## config.mk

```make
export PLATFORM = asap7
export DESIGN_NAME = mips_decode_stage
export DESIGN_NICKNAME = d
export VERILOG_FILES = /design/src/rtl/mips_pkg.sv /design/src/rtl/mips_regfile.sv /design/src/rtl/mips_decode_stage.sv
export SDC_FILE = /design/constraint.sdc
export NUM_CORES = 2
export LEC_CHECK = 0
export BUFFER_PORTS_ARGS = -buffer_cell BUFx2_ASAP7_75t_R
export CAP_MARGIN = 10
export CORE_ASPECT_RATIO = 1.5
export CORE_MARGIN = 3
export CORE_UTILIZATION = 59
export CORNER = TC
export CTS_CLUSTER_DIAMETER = 8
export DETAILED_ROUTE_END_ITERATION = 8
export GPL_TIMING_DRIVEN = 0
export PLACE_DENSITY = 0.76
export SLEW_MARGIN = 25
export SYNTH_ARGS = -nofsm -noshare
export SYNTH_HDL_FRONTEND = slang
export SYNTH_SLANG_ARGS = --single-unit
```

## constraint.sdc

```tcl
# times in ps, capacitances in fF
create_clock -name clk -period 430 [get_ports clk]
set_input_delay 43 -clock clk [delete_from_list [all_inputs] [get_ports clk]]
set_output_delay 43 -clock clk [all_outputs]
set_load 1 [all_outputs]
```

## src/rtl/mips_pkg.sv

```systemverilog
// Shared decode definitions for the MIPS pipeline: ALU operations, opcode/funct
// encodings, the ID/EX control bundle and immediate-extension helpers.
package mips_pkg;

    typedef enum logic [3:0] {
        ALU_ADD = 4'd0,
        ALU_SUB = 4'd1,
        ALU_AND = 4'd2,
        ALU_OR  = 4'd3,
        ALU_SLT = 4'd4,
        ALU_NOP = 4'd5
    } alu_op_e;

    localparam logic [5:0] OP_RTYPE = 6'h00;
    localparam logic [5:0] OP_BEQ   = 6'h04;
    localparam logic [5:0] OP_ADDI  = 6'h08;
    localparam logic [5:0] OP_ANDI  = 6'h0C;
    localparam logic [5:0] OP_ORI   = 6'h0D;
    localparam logic [5:0] OP_LW    = 6'h23;
    localparam logic [5:0] OP_SW    = 6'h2B;

    localparam logic [5:0] FN_ADD = 6'h20;
    localparam logic [5:0] FN_SUB = 6'h22;
    localparam logic [5:0] FN_AND = 6'h24;
    localparam logic [5:0] FN_OR  = 6'h25;
    localparam logic [5:0] FN_SLT = 6'h2A;

    // Control part of the ID/EX bundle; XLEN-wide data travels beside it.
    typedef struct packed {
        alu_op_e    op;
        logic       use_imm;
        logic [4:0] dst;
        logic       reg_write;
        logic       mem_read;
        logic       mem_write;
        logic       branch;
        logic       illegal;
    } id_ex_t;

    function automatic logic [31:0] sext(input logic [15:0] v);
        return {{16{v[15]}}, v};
    endfunction

    function automatic logic [31:0] zext(input logic [15:0] v);
        return {16'h0000, v};
    endfunction

endpackage

```

## src/rtl/mips_regfile.sv

```systemverilog
// NREG x XLEN register file: two combinational read ports, one write port,
// register 0 hardwired to zero and write-through bypass on both read ports.
module mips_regfile #(
    parameter int unsigned XLEN = 32,
    parameter int unsigned NREG = 32
) (
    input  logic            clk,
    input  logic            rst_n,
    input  logic [4:0]      ra_addr,
    output logic [XLEN-1:0] ra_data,
    input  logic [4:0]      rb_addr,
    output logic [XLEN-1:0] rb_data,
    input  logic            we,
    input  logic [4:0]      waddr,
    input  logic [XLEN-1:0] wdata
);

    localparam int unsigned AW = (NREG > 1) ? $clog2(NREG) : 1;

    logic [XLEN-1:0] regs_q [NREG];
    logic [XLEN-1:0] regs_d [NREG];
    logic            wr_ok;

    assign wr_ok = we && (waddr != 5'd0) && (32'(waddr) < NREG);

    always_comb begin
        regs_d = regs_q;
        if (wr_ok) begin
            regs_d[waddr[AW-1:0]] = wdata;
        end
    end

    always_ff @(posedge clk or negedge rst_n) begin
        if (!rst_n) begin
            for (int unsigned i = 0; i < NREG; i++) begin
                regs_q[i] <= '0;
            end
        end else begin
            regs_q <= regs_d;
        end
    end

    always_comb begin
        ra_data = '0;
        if ((ra_addr != 5'd0) && (32'(ra_addr) < NREG)) begin
            ra_data = (wr_ok && (waddr == ra_addr)) ? wdata : regs_q[ra_addr[AW-1:0]];
        end
    end

    always_comb begin
        rb_data = '0;
        if ((rb_addr != 5'd0) && (32'(rb_addr) < NREG)) begin
            rb_data = (wr_ok && (waddr == rb_addr)) ? wdata : regs_q[rb_addr[AW-1:0]];
        end
    end

endmodule

```

## src/rtl/mips_decode_stage.sv

```systemverilog
// Pipelined MIPS instruction decode: R/I-type decode, register read with bypass,
// load-use stall and a registered ID/EX bundle behind a valid/ready handshake.
module mips_decode_stage
    import mips_pkg::*;
#(
    parameter int unsigned XLEN = 32,
    parameter int unsigned NREG = 32
) (
    input  logic            clk,
    input  logic            rst,
    input  logic            if_valid,
    input  logic [31:0]     if_instr,
    input  logic [XLEN-1:0] if_pc,
    output logic            id_ready,
    input  logic            wb_en,
    input  logic [4:0]      wb_addr,
    input  logic [XLEN-1:0] wb_data,
    input  logic            ex_ready,
    output logic            ex_valid,
    output logic [3:0]      ex_op,
    output logic [XLEN-1:0] ex_rs_val,
    output logic [XLEN-1:0] ex_rt_val,
    output logic [XLEN-1:0] ex_imm,
    output logic            ex_use_imm,
    output logic [4:0]      ex_dst,
    output logic            ex_reg_write,
    output logic            ex_mem_read,
    output logic            ex_mem_write,
    output logic            ex_branch,
    output logic            ex_illegal,
    output logic [XLEN-1:0] ex_pc
);

    logic [5:0]  opcode;
    logic [5:0]  funct;
    logic [4:0]  rs;
    logic [4:0]  rt;
    logic [4:0]  rd;
    logic [15:0] imm16;
    logic        unused_shamt;

    assign opcode       = if_instr[31:26];
    assign rs           = if_instr[25:21];
    assign rt           = if_instr[20:16];
    assign rd           = if_instr[15:11];
    assign funct        = if_instr[5:0];
    assign imm16        = if_instr[15:0];
    assign unused_shamt = ^if_instr[10:6];

    logic [XLEN-1:0] rs_rdata;
    logic [XLEN-1:0] rt_rdata;

    mips_regfile #(
        .XLEN(XLEN),
        .NREG(NREG)
    ) u_regfile (
        .clk    (clk),
        .rst_n  (rst),
        .ra_addr(rs),
        .ra_data(rs_rdata),
        .rb_addr(rt),
        .rb_data(rt_rdata),
        .we     (wb_en),
        .waddr  (wb_addr),
        .wdata  (wb_data)
    );

    function automatic logic reg_ok(input logic [4:0] r);
        return 32'(r) < NREG;
    endfunction

    id_ex_t          dec;
    logic [XLEN-1:0] dec_imm;
    logic [XLEN-1:0] dec_rs;
    logic [XLEN-1:0] dec_rt;
    logic            dec_bad;

    always_comb begin
        dec      = '0;
        dec.op   = ALU_NOP;
        dec_imm  = '0;
        dec_bad  = 1'b0;
        case (opcode)
            OP_RTYPE: begin
                dec.reg_write = 1'b1;
                dec.dst       = rd;
                case (funct)
                    FN_ADD:  dec.op = ALU_ADD;
                    FN_SUB:  dec.op = ALU_SUB;
                    FN_AND:  dec.op = ALU_AND;
                    FN_OR:   dec.op = ALU_OR;
                    FN_SLT:  dec.op = ALU_SLT;
                    default: dec_bad = 1'b1;
                endcase
                if (!reg_ok(rd)) dec_bad = 1'b1;
            end
            OP_ADDI, OP_LW, OP_SW: begin
                dec.op        = ALU_ADD;
                dec_imm       = XLEN'(signed'(sext(imm16)));
                dec.use_imm   = 1'b1;
                dec.dst       = rt;
                dec.reg_write = (opcode != OP_SW);
                dec.mem_read  = (opcode == OP_LW);
                dec.mem_write = (opcode == OP_SW);
            end
            OP_ANDI, OP_ORI: begin
                dec.op        = (opcode == OP_ANDI) ? ALU_AND : ALU_OR;
                dec_imm       = XLEN'(zext(imm16));
                dec.use_imm   = 1'b1;
                dec.dst       = rt;
                dec.reg_write = 1'b1;
            end
            OP_BEQ: begin
                dec.op     = ALU_SUB;
                dec.branch = 1'b1;
                dec_imm    = XLEN'(signed'(sext(imm16))) << 2;
            end
            default: dec_bad = 1'b1;
        endcase
        if (!reg_ok(rs) || !reg_ok(rt)) dec_bad = 1'b1;
        dec_rs = rs_rdata;
        dec_rt = rt_rdata;
        // Illegal instructions issue a clean, side-effect-free bundle.
        if (dec_bad) begin
            dec         = '0;
            dec.op      = ALU_NOP;
            dec.illegal = 1'b1;
            dec_imm     = '0;
            dec_rs      = '0;
            dec_rt      = '0;
        end
    end

    logic            ex_valid_q, ex_valid_d;
    id_ex_t          ex_q, ex_d;
    logic [XLEN-1:0] rs_val_q, rs_val_d;
    logic [XLEN-1:0] rt_val_q, rt_val_d;
    logic [XLEN-1:0] imm_q, imm_d;
    logic [XLEN-1:0] pc_q, pc_d;

    logic reads_rt;
    logic hazard;
    logic accept;

    assign reads_rt = (opcode == OP_RTYPE) || (opcode == OP_SW) || (opcode == OP_BEQ);
    assign hazard   = if_valid && ex_valid_q && ex_q.mem_read && (ex_q.dst != 5'd0) &&
                      ((rs == ex_q.dst) || (reads_rt && (rt == ex_q.dst)));
    assign id_ready = rst && !hazard && (!ex_valid_q || ex_ready);
    assign accept   = if_valid && id_ready;

    // A stalled slot that drains issues as a bubble; the stalled
    // instruction is then accepted once the load has left.
    always_comb begin
        ex_valid_d = ex_valid_q;
        ex_d       = ex_q;
        rs_val_d   = rs_val_q;
        rt_val_d   = rt_val_q;
        imm_d      = imm_q;
        pc_d       = pc_q;
        if (!ex_valid_q || ex_ready) begin
            ex_valid_d = accept;
            if (accept) begin
                ex_d     = dec;
                rs_val_d = dec_rs;
                rt_val_d = dec_rt;
                imm_d    = dec_imm;
                pc_d     = if_pc;
            end
        end
    end

    always_ff @(posedge clk or negedge rst) begin
        if (!rst) begin
            ex_valid_q <= 1'b0;
            ex_q       <= '0;
            rs_val_q   <= '0;
            rt_val_q   <= '0;
            imm_q      <= '0;
            pc_q       <= '0;
        end else begin
            ex_valid_q <= ex_valid_d;
            ex_q       <= ex_d;
            rs_val_q   <= rs_val_d;
            rt_val_q   <= rt_val_d;
            imm_q      <= imm_d;
            pc_q       <= pc_d;
        end
    end

    assign ex_valid     = ex_valid_q;
    assign ex_op        = ex_q.op;
    assign ex_rs_val    = rs_val_q;
    assign ex_rt_val    = rt_val_q;
    assign ex_imm       = imm_q;
    assign ex_use_imm   = ex_q.use_imm;
    assign ex_dst       = ex_q.dst;
    assign ex_reg_write = ex_q.reg_write;
    assign ex_mem_read  = ex_q.mem_read;
    assign ex_mem_write = ex_q.mem_write;
    assign ex_branch    = ex_q.branch;
    assign ex_illegal   = ex_q.illegal;
    assign ex_pc        = pc_q;

endmodule

```

## asap7_excerpts/config.mk

```make
# Excerpt of asap7/config.mk
# A value set with ?= is a default, which the design's own settings replace.
export DONT_USE_CELLS          = *x1p*_ASAP7* *xp*_ASAP7*
export DONT_USE_CELLS          += SDF* ICG*
export PLACE_DENSITY ?= 0.60
export MIN_ROUTING_LAYER       ?= M2
export MIN_CLK_ROUTING_LAYER   ?= M4
export MAX_ROUTING_LAYER       ?= M7
```

## asap7_excerpts/tech.lef

```lef
# Excerpt of asap7/lef/asap7_tech_1x_201209.lef
LAYER M1
  TYPE ROUTING ;
  DIRECTION VERTICAL ;
  PITCH 0.036 ;
  WIDTH 0.018 ;
END M1
LAYER M2
  TYPE ROUTING ;
  DIRECTION HORIZONTAL ;
  WIDTH 0.018 ;
  PITCH 0.045 0.036 ;
END M2
LAYER M3
  TYPE ROUTING ;
  DIRECTION VERTICAL ;
  PITCH 0.036 ;
  WIDTH 0.018 ;
END M3
LAYER M4
  TYPE ROUTING ;
  DIRECTION HORIZONTAL ;
  PITCH 0.048 ;
  WIDTH 0.024 ;
END M4
LAYER M5
  TYPE ROUTING ;
  DIRECTION VERTICAL ;
  PITCH 0.048 ;
  WIDTH 0.024 ;
END M5
LAYER M6
  TYPE ROUTING ;
  DIRECTION HORIZONTAL ;
  PITCH 0.064 ;
  WIDTH 0.032 ;
END M6
LAYER M7
  TYPE ROUTING ;
  DIRECTION VERTICAL ;
  PITCH 0.064 ;
  WIDTH 0.032 ;
  TYPE ROUTING ;
  DIRECTION VERTICAL ;
END M7
# Excerpt of asap7/lef/asap7sc7p5t_28_R_1x_220121a.lef
SITE asap7sc7p5t
  CLASS CORE ;
  SIZE 0.054 BY 0.270 ;
END asap7sc7p5t
```

## asap7_excerpts/setRC.tcl

```tcl
# Excerpt of asap7/setRC.tcl
# kohm/um and fF/um, for estimates until the routed wires are extracted.
set_layer_rc -layer M2 -resistance 4.62311E-02 -capacitance 1.84542E-01
set_layer_rc -layer M3 -resistance 3.63251E-02 -capacitance 1.53955E-01
set_layer_rc -layer M4 -resistance 2.03083E-02 -capacitance 1.89434E-01
set_layer_rc -layer M5 -resistance 1.93005E-02 -capacitance 1.71593E-01
set_layer_rc -layer M6 -resistance 1.18619E-02 -capacitance 1.76146E-01
set_layer_rc -layer M7 -resistance 1.25311E-02 -capacitance 1.47030E-01
set_wire_rc -signal -resistance 3.23151E-02 -capacitance 1.73323E-01
set_wire_rc -clock -resistance 5.13971E-02 -capacitance 1.44549E-01
```

## asap7_excerpts/cells.lib

```liberty
/* Excerpt of the cell library that the flow read, with its values unchanged. Cells: for some kinds
   of gate, the type with the most instances after synthesis. Some cells of the worst setup path
   after synthesis are included. Some of that path's arcs have their delay table, in full. All files
   have the units and conditions of the first. Other cells, attributes and tables are omitted. */
/* asap7/lib/NLDM/asap7sc7p5t_AO_RVT_TT_nldm_211120.lib.gz */
library (asap7sc7p5t_AO_RVT_TT_nldm_211120) {
  delay_model : table_lookup;
  capacitive_load_unit (1,ff);
  leakage_power_unit : "1pW";
  time_unit : "1ps";
  voltage_unit : "1V";
  nom_temperature : 25;
  nom_voltage : 0.7;
  operating_conditions (PVT_0P7V_25C) {
    process : 1;
    temperature : 25;
    voltage : 0.7;
  }
  cell (AO21x1_ASAP7_75t_R) {
    area : 0.08748;
    leakage_power () {
      value : 121.333;
    }
    pin (Y) {
      direction : output;
      function : "(A1 * A2) + (B)";
    }
    pin (A1) {
      direction : input;
      capacitance : 0.556025;
    }
    pin (A2) {
      direction : input;
      capacitance : 0.57002;
    }
    pin (B) {
      direction : input;
      capacitance : 0.570737;
    }
  }
}
/* asap7/lib/NLDM/asap7sc7p5t_OA_RVT_TT_nldm_211120.lib.gz */
library (asap7sc7p5t_OA_RVT_TT_nldm_211120) {
  cell (OA211x2_ASAP7_75t_R) {
    area : 0.11664;
    leakage_power () {
      value : 158.446;
    }
    pin (Y) {
      direction : output;
      function : "(A1 * B * C) + (A2 * B * C)";
    }
    pin (A1) {
      direction : input;
      capacitance : 0.488092;
    }
    pin (A2) {
      direction : input;
      capacitance : 0.516908;
    }
    pin (B) {
      direction : input;
      capacitance : 0.393812;
    }
    pin (C) {
      direction : input;
      capacitance : 0.404454;
    }
  }
}
/* asap7/lib/NLDM/asap7sc7p5t_SEQ_RVT_TT_nldm_220123.lib */
library (asap7sc7p5t_SEQ_RVT_TT_nldm_220123) {
  cell (DFFASRHQNx1_ASAP7_75t_R) {
    area : 0.37908;
    leakage_power () {
      value : 288.555;
    }
    pin (QN) {
      direction : output;
      function : "IQN";
    }
    pin (CLK) {
      direction : input;
      capacitance : 0.462899;
    }
    pin (D) {
      direction : input;
      capacitance : 0.561679;
    }
    pin (RESETN) {
      direction : input;
      capacitance : 0.73979;
    }
    pin (SETN) {
      direction : input;
      capacitance : 1.07945;
    }
    ff (IQN,IQNN) {
      clear : "!SETN";
      clocked_on : "CLK";
      next_state : "!D";
      preset : "!RESETN";
    }
  }
}
/* asap7/lib/NLDM/asap7sc7p5t_SIMPLE_RVT_TT_nldm_211120.lib.gz */
library (asap7sc7p5t_SIMPLE_RVT_TT_nldm_211120) {
  lu_table_template (delay_template_7x7_x1) {
    variable_1 : input_net_transition;
    variable_2 : total_output_net_capacitance;
  }
  cell (AND5x1_ASAP7_75t_R) {
    area : 0.11664;
    pin (Y) {
      direction : output;
      function : "(A * B * C * D * E)";
      timing () {
        related_pin : "E";
        timing_sense : positive_unate;
        timing_type : combinational;
        cell_fall (delay_template_7x7_x1) {
          index_1 ("5, 10, 20, 40, 80, 160, 320");
          index_2 ("5.76, 11.52, 23.04, 46.08, 92.16, 184.32, 368.64");
          values ( \
            "39.6368, 58.5411, 96.0378, 170.785, 320.1, 618.52, 1215.3", \
            "41.3717, 60.2932, 97.7713, 172.522, 321.797, 620.262, 1217.04", \
            "45.1237, 64.0465, 101.53, 176.279, 325.598, 624.021, 1220.8", \
            "52.0948, 71.025, 108.492, 183.223, 332.564, 630.988, 1227.75", \
            "63.3427, 82.2868, 119.781, 194.52, 343.865, 642.258, 1239.06", \
            "79.0176, 98.0081, 135.613, 210.321, 359.614, 658.077, 1254.83", \
            "100.798, 119.846, 157.386, 232.181, 381.497, 679.969, 1276.72" \
          );
        }
      }
    }
    pin (A) {
      direction : input;
      capacitance : 0.515454;
    }
    pin (B) {
      direction : input;
      capacitance : 0.467662;
    }
    pin (C) {
      direction : input;
      capacitance : 0.466734;
    }
    pin (D) {
      direction : input;
      capacitance : 0.468173;
    }
    pin (E) {
      direction : input;
      capacitance : 0.505024;
    }
  }
  cell (NAND2x1_ASAP7_75t_R) {
    area : 0.08748;
    leakage_power () {
      value : 91.2355;
    }
    pin (Y) {
      direction : output;
      function : "(!A) + (!B)";
    }
    pin (A) {
      direction : input;
      capacitance : 0.990183;
    }
    pin (B) {
      direction : input;
      capacitance : 0.990331;
    }
  }
  cell (NAND3x1_ASAP7_75t_R) {
    area : 0.16038;
    pin (Y) {
      direction : output;
      function : "(!A) + (!B) + (!C)";
      timing () {
        related_pin : "A";
        timing_sense : negative_unate;
        timing_type : combinational;
        cell_rise (delay_template_7x7_x1) {
          index_1 ("5, 10, 20, 40, 80, 160, 320");
          index_2 ("0.72, 1.44, 2.88, 5.76, 11.52, 23.04, 46.08");
          values ( \
            "9.71966, 12.912, 18.8652, 30.5001, 53.3119, 98.8595, 189.72", \
            "11.3583, 14.5689, 20.5383, 32.164, 55.0743, 100.603, 191.537", \
            "14.7133, 18.0417, 23.9237, 35.6687, 58.6012, 104.261, 195.142", \
            "19.5648, 24.0707, 31.2752, 42.906, 65.9822, 111.641, 202.353", \
            "26.5567, 32.7135, 42.4809, 57.1738, 81.1488, 126.105, 217.32", \
            "37.1159, 45.3909, 58.5854, 78.8915, 109.682, 156.915, 247.111", \
            "53.4561, 64.2984, 82.1594, 109.106, 151.982, 214.241, 308.337" \
          );
        }
      }
    }
    pin (A) {
      direction : input;
      capacitance : 1.29358;
    }
    pin (B) {
      direction : input;
      capacitance : 1.26033;
    }
    pin (C) {
      direction : input;
      capacitance : 1.208;
    }
  }
  cell (NOR2x1_ASAP7_75t_R) {
    area : 0.08748;
    leakage_power () {
      value : 82.0628;
    }
    pin (Y) {
      direction : output;
      function : "(!A * !B)";
    }
    pin (A) {
      direction : input;
      capacitance : 1.00136;
    }
    pin (B) {
      direction : input;
      capacitance : 1.01718;
    }
  }
}
```

After elaboration in Yosys (flattened, before gate mapping):

Index checks and enable logic that the tools add are counted.

* register bits: 1168
* input bits: 106
* logic and storage cells: 124

* order comparisons: 4
* equality and inequality tests: 16
* muxes and demuxes: 27
* bitwise operators: 3
* reduce and logical (&&, ||, !) cells: 29

Operators with widths (number)
* $bwmux W1024: 1
* $mux W32: 12
* $bmux W32 S5: 2
* $demux W32 S5: 1
* $pmux W32 S3: 1
* $eq A6 B6 Y1 const B: 7
* $eq A5 B5 Y1: 4
* $reduce_bool A5 Y1: 4
* $eq A6 B4 Y1 const B: 3
* $ge A6 B6 Y1 const B: 3
* $not A5 Y6: 3
* $pmux W6 S3: 1
* $pmux W4 S4: 1
* $mux W15: 1
* $pmux W3 S5: 1
* $logic_and A1 B1 Y1: 12
* $reduce_or A5 Y1: 2
* $eq A6 B3 Y1 const B: 1
* $logic_not A6 Y1: 1
* $lt A6 B1 Y1 const B: 1
* $ne A6 B6 Y1 const B: 1
* $reduce_or A6 Y1: 1
* $logic_or A1 B1 Y1: 4
* $mux W1: 4
* other kinds (6): 7

Longest topological paths before layout:

* depth after elaboration: 11
* mapped depth: 11
* gate-level depth less buffers: 7

Modules after synthesis:

From an unflattened synthesis, not the netlist that was laid out.

* cell total of the unflattened synthesis: 7724
* area total of the unflattened synthesis: 1028.867 µm²

Modules (own cells, without submodules)
* mips_regfile: times used 1, cells each 6953, area an instance 913.481 µm², sequential area each 376.047 µm²
* mips_decode_stage: times used 1, cells each 771, area an instance 115.386 µm², sequential area each 48.901 µm²

Least setup slack after synthesis:

No wires, ideal clock.

* path type: reg-to-reg
* start point: register ex_q, in the netlist ex_dst[3]
* end point: register rs_val_q[27], in the netlist ex_rs_val[27]
* setup time: 18.6 ps
* data arrival time: 343.6 ps
* data required time: 411.4 ps
* path slack: 67.8 ps
* cell stages (with the launch flop): 9
* path through: DFFASRHQNx1 > AND5x1 > OR4x1 > OR5x1 > NAND3x1 > BUFx2 > BUFx2 > AO22x1 > OR2x2

* cells in the longest elaborated chain, start to end: 9
* elaborated cells on any way between the ends: 12

Ends and longest elaborated chain
* start: declaration: RTL line mips_decode_stage.sv:135 `id_ex_t ex_q, ex_d;`
* start signal: assignment: RTL line mips_decode_stage.sv:175 `ex_q <= '0;`
* start signal: assignment: RTL line mips_decode_stage.sv:182 `ex_q <= ex_d;`
* $eq A5 B5 Y1: RTL line mips_decode_stage.sv:147 `((rs == ex_q.dst) || (reads_rt && (rt == ex_q.dst)));`
* $logic_and A1 B1 Y1: RTL line mips_decode_stage.sv:147
* $logic_or A1 B1 Y1: RTL line mips_decode_stage.sv:147
* $logic_and A1 B1 Y1 *: RTL line mips_decode_stage.sv:146 `assign hazard = if_valid && ex_valid_q && ex_q.mem_read && (ex_q.dst != 5'd0) &&`
* $logic_not A1 Y1 *: RTL line mips_decode_stage.sv:148 `assign id_ready = rst && !hazard && (!ex_valid_q || ex_ready);`
* $logic_and A1 B1 Y1 * (2 in a row): RTL line mips_decode_stage.sv:148
* $logic_and A1 B1 Y1 *: RTL line mips_decode_stage.sv:149 `assign accept = if_valid && id_ready;`
* $reduce_and A2 Y1 (no line) *
* end signal: assignment: RTL line mips_decode_stage.sv:183 `rs_val_q <= rs_val_d;`
* end: declaration: RTL line mips_decode_stage.sv:136 `logic [XLEN-1:0] rs_val_q, rs_val_d;`

Mark *: on every way between the ends. The rest lies on a longest branch, timed or not.
A chain may end at the register's enable or synchronous reset.

The excerpt's cells in the synthesized netlist:

Cells by type
* AO21x1: number 1354, area 118.448 µm²
* DFFASRHQNx1: number 1121, area 424.949 µm²
* NOR2x1: number 1081, area 94.566 µm²
* NAND2x1: number 841, area 73.571 µm²
* OA211x2: number 767, area 89.463 µm²
* AND5x1: number 5, area 0.583 µm²
* NAND3x1: number 3, area 0.481 µm²
* other types (32): number 2454, area 193.914 µm²
* total: number 7626, area 995.974 µm²

Worst setup path after synthesis, arc by arc:

No wires, ideal clock.

* path type: reg-to-reg
* clock arrival at the launching flip-flop: 0.0 ps

Arcs
* DFFASRHQNx1: timing arc CLK to QN, edges rise to fall, input slew 0.0 ps, output load 4.13 fF, cell delay 71.3 ps, output arrival 71.3 ps
* AND5x1: timing arc E to Y, edges fall to fall, input slew 46.1 ps, output load 0.57 fF, cell delay 36.7 ps, output arrival 108.0 ps
* OR4x1: timing arc D to Y, edges fall to fall, input slew 8.6 ps, output load 1.10 fF, cell delay 39.5 ps, output arrival 147.6 ps
* OR5x1: timing arc E to Y, edges fall to fall, input slew 17.0 ps, output load 2.47 fF, cell delay 57.6 ps, output arrival 205.2 ps
* NAND3x1: timing arc A to Y, edges fall to rise, input slew 28.7 ps, output load 2.67 fF, cell delay 26.2 ps, output arrival 231.4 ps
* BUFx2: timing arc A to Y, edges rise to rise, input slew 36.2 ps, output load 5.16 fF, cell delay 34.8 ps, output arrival 266.2 ps
* BUFx2: timing arc A to Y, edges rise to rise, input slew 26.8 ps, output load 5.02 fF, cell delay 31.9 ps, output arrival 298.0 ps
* AO22x1: timing arc A2 to Y, edges rise to rise, input slew 26.0 ps, output load 0.50 fF, cell delay 26.8 ps, output arrival 324.8 ps
* OR2x2: timing arc A to Y, edges rise to rise, input slew 11.0 ps, output load 0.56 fF, cell delay 18.7 ps, output arrival 343.6 ps

* data arrival time: 343.6 ps
* data required time: 411.4 ps
* path slack: 67.8 ps

==> reports/metrics.cfg <==
[synthesis]
async_reset_ff_frac = 1.000
synth.avg_cell_area_um2 = 0.1306
postSynthCellCount = 7626
synth_cell_types = 39
synth.cell_area_um2 = 996.0
synth-seq-area-share = 0.4267
yosys_warnings = 1
ys_ff_latch = 1121
ys.flop_type = DFFASRHQNx1

[cells_and_area]
layout.cells.non_filler = 9818
design_area_um2 = 1138
antenna_cells = 0
drive_above_1_share = 0.2724
fillerInstances = 8982
nNetsFinal = 9410
syn_to_final_growth_pct = 14.29

[die]
num_rows = 185
fp.dieW_um = 39.55
die_h_um = 56.32
dieArea_um2 = 2227
io_pins = 251
core_um2 = 1672
start_util = 0.5956

[outcome]
violations = negative setup slack
outcome = finished with violations

[worst_setup_path]
required_ps = 553
cp.arrival_ps = 588
critPathKind = input port to async pin
critPathTopFamily = buffers and inverters
end_kind = async pin
cp.depth = 11
r2r.worst_path.cells = 9
cpPeakStageDelay_ps = 59
worst_path_most_repeated_cell = BUFx24
crit_chain = BUFx2, BUFx8, BUFx24, BUFx2, BUFx24, BUFx24, BUFx24, BUFx24, BUFx24, BUFx24, BUFx24
startpoint_type = input port
critPathSlowestCell = BUFx24
critical_path.max_fanout = 79
crit_buf_inv = 11

[drt]
vias = 98167
routedWlPerCell_um = 5.190
totalWireLength_um = 50950
drt-vias-per-instance = 9.999
dr.pass1.iters = 8
m3_length_um = 20680
routed-wl-m4_um = 10230
drt_iter0_markers = 4328
drcViolationCount = 0
wl_m2_um = 9839
ant_nets = 0

[cts]
cts.htree.levels = 2
numCtsBuffers = 61
cts.clk_slew.worst_paths_ps = 18
ctsLongestPathBuffers = 3
clk_latency_ps = 110
cts.sinks = 1121
cts_tree = built
cts_root_buffer = BUFx16f

[place]
place_area_um2 = 1084
dp_hpwl_um = 38120
place_inst = 9468
pre_cts_slack_ps = -56.40
numPortBuffers = 242
place.gp.congestion = 0.8917

[global_routing]
grt_pass1_vias = 77943
grt_pass1_wl_um = 64380
grt_max_degree = 80
track_usage = 0.2593
grt.overflow.total = 0

[timing]
fin_crit_sh = 1.081
slew_headroom = 0.3009
totalNegativeSetupSlack_ps = -2097
clock.fmax_mhz = 2152
worstMarginPinSlew_ps = 223.7
rsz0062_at_grt = false
setup_viol = 78
finalClockSkew_ps = 13.56
setup_ws_ps = -34.68
min_period_ps = 464.7
hold_viol_final = 0
maxSlewViolCount = 0

[pwr]
peakVddDrop_mv = 5.079
powerDensity_nw_per_um2 = 9527
power.leakage_nw = 759.3

[flow_run]
maxCapViolations = 0

[min_path]
worstHoldPathCells = 6
hp-class = input port to flip-flop

## power by group
part | leakage, nW | switching (W) | total (W) | internal, W
clock | 52.7 | 0.00128 | 0.00285 | 0.00156
sequential | 203 | 0.000882 | 0.00456 | 0.00368
combinational | 503 | 0.00178 | 0.00343 | 0.00166
total | 759 | 0.00394 | 0.0108 | 0.00690
## cell usage in the layout (no fill, tap or decap), types with 92 or more instances in the layout
master       count
AO21x1        1354
BUFx2         1210
DFFASRHQNx1   1121
TIEHIx1       1121
NOR2x1        1081
NAND2x1        841
OA211x2        767
INVx1          649
AND2x2         195
OR3x1          189
OA21x2         141
AO221x1         95
OR4x1           92
## registers in the layout, summed over array words and instances (netlist names), 3 cells and up
name              count
ex_op                 3
ex_pc                32
ex_rs_val            32
ex_dst                5
u_regfile.regs_q    992
ex_imm               18
ex_rt_val            32
## layout make-up
cell class / instances / area, um2 / area share
tap: 463 / 13.50 / 0.01186
inverter: 650 / 28.45 / 0.02499
clock buffer: 78 / 28.66 / 0.02518
multi-input combinational: 5099 / 487.2 / 0.4280
buffer: 754 / 55.29 / 0.04857
tie: 1122 / 49.08 / 0.04312
sequential: 1121 / 424.9 / 0.3733
timing repair buffer: 495 / 43.59 / 0.03830
clock inverter: 36 / 7.523 / 0.006609
## cell families after synthesis
group / Yosys count / share of synthesized area
buffers and inverters: 1404 / 0.08406
flip-flops: 1121 / 0.4267
AO/OA/AOI/OAI: 2518 / 0.2587
AND/OR/NAND/NOR: 2561 / 0.2273
XOR/XNOR: 20 / 0.003235
other: 2 / 0.00008783
## synth_stat cells, drive strengths merged, types with 20 or more instances
| library cell | instances | area, um2 |
|---|---|---|
| AO221 | 95 | 13.85 |
| AND4 | 27 | 2.770 |
| AND2 | 195 | 17.06 |
| NAND2 | 841 | 73.57 |
| AO21 | 1354 | 118.4 |
| INV | 650 | 28.45 |
| OA21 | 141 | 14.39 |
| OAI21 | 34 | 3.966 |
| AND3 | 84 | 7.377 |
| OR2 | 37 | 3.237 |
| NOR2 | 1081 | 94.57 |
| AO32 | 43 | 5.016 |
| BUF | 754 | 55.27 |
| XNOR2 | 20 | 3.222 |
| OR4 | 92 | 9.390 |
| OR3 | 190 | 16.64 |
| OA211 | 767 | 89.46 |
| DFFASRHQN | 1121 | 424.9 |
| AOI22 | 21 | 3.062 |
## routing by layer
metal  vias up  part of all wire  GRT usage
M5        1125              0.16     0.2402
M6         277             0.025    0.02075
M4        4921              0.20     0.1725
M1       27986                 -          -
M7           -             0.015    0.02546
M2       49205              0.19     0.4017
M3       14653              0.41     0.4616
## worst min-delay path: stages
cell and delay (ps):
BUFx2 16, BUFx2 18, BUFx2 21, AOI22x1 11, BUFx2 18, OAI22x1 8
## final timing paths
check	startpoint	end	slack, ps
setup / recovery	rst	u_regfile.regs_q[664]	-35
hold / removal	if_instr[14]	ex_dst[3]	13
setup reg to reg	ex_dst[0]	ex_pc[22]	3
hold reg to reg	ex_reg_write	ex_reg_write	60
max in group clk	if_instr[22]	ex_rs_val[26]	-9
min in group asynchronous	rst	ex_pc[11]	20
## timing repair
item,CTS,global route
hold buffers,224,0
setup endpoints to repair,0,134
hold endpoints to repair,326,0
setup buffers,0,8
## metrics by stage
step	total power (W)	hold slack, ps	utilization
2_1_floorplan	0.006871	21.84	-
4_1_cts	0.01058	0.4776	0.6795
5_1_grt	0.01089	6.863	0.6806
3_3_place_gp	0.007850	57.41	0.6435
6_report	0.01084	13.49	0.6806
3_5_place_dp	0.007793	49.70	0.6480
Note: power is estimated with default switching activity, not from simulation.
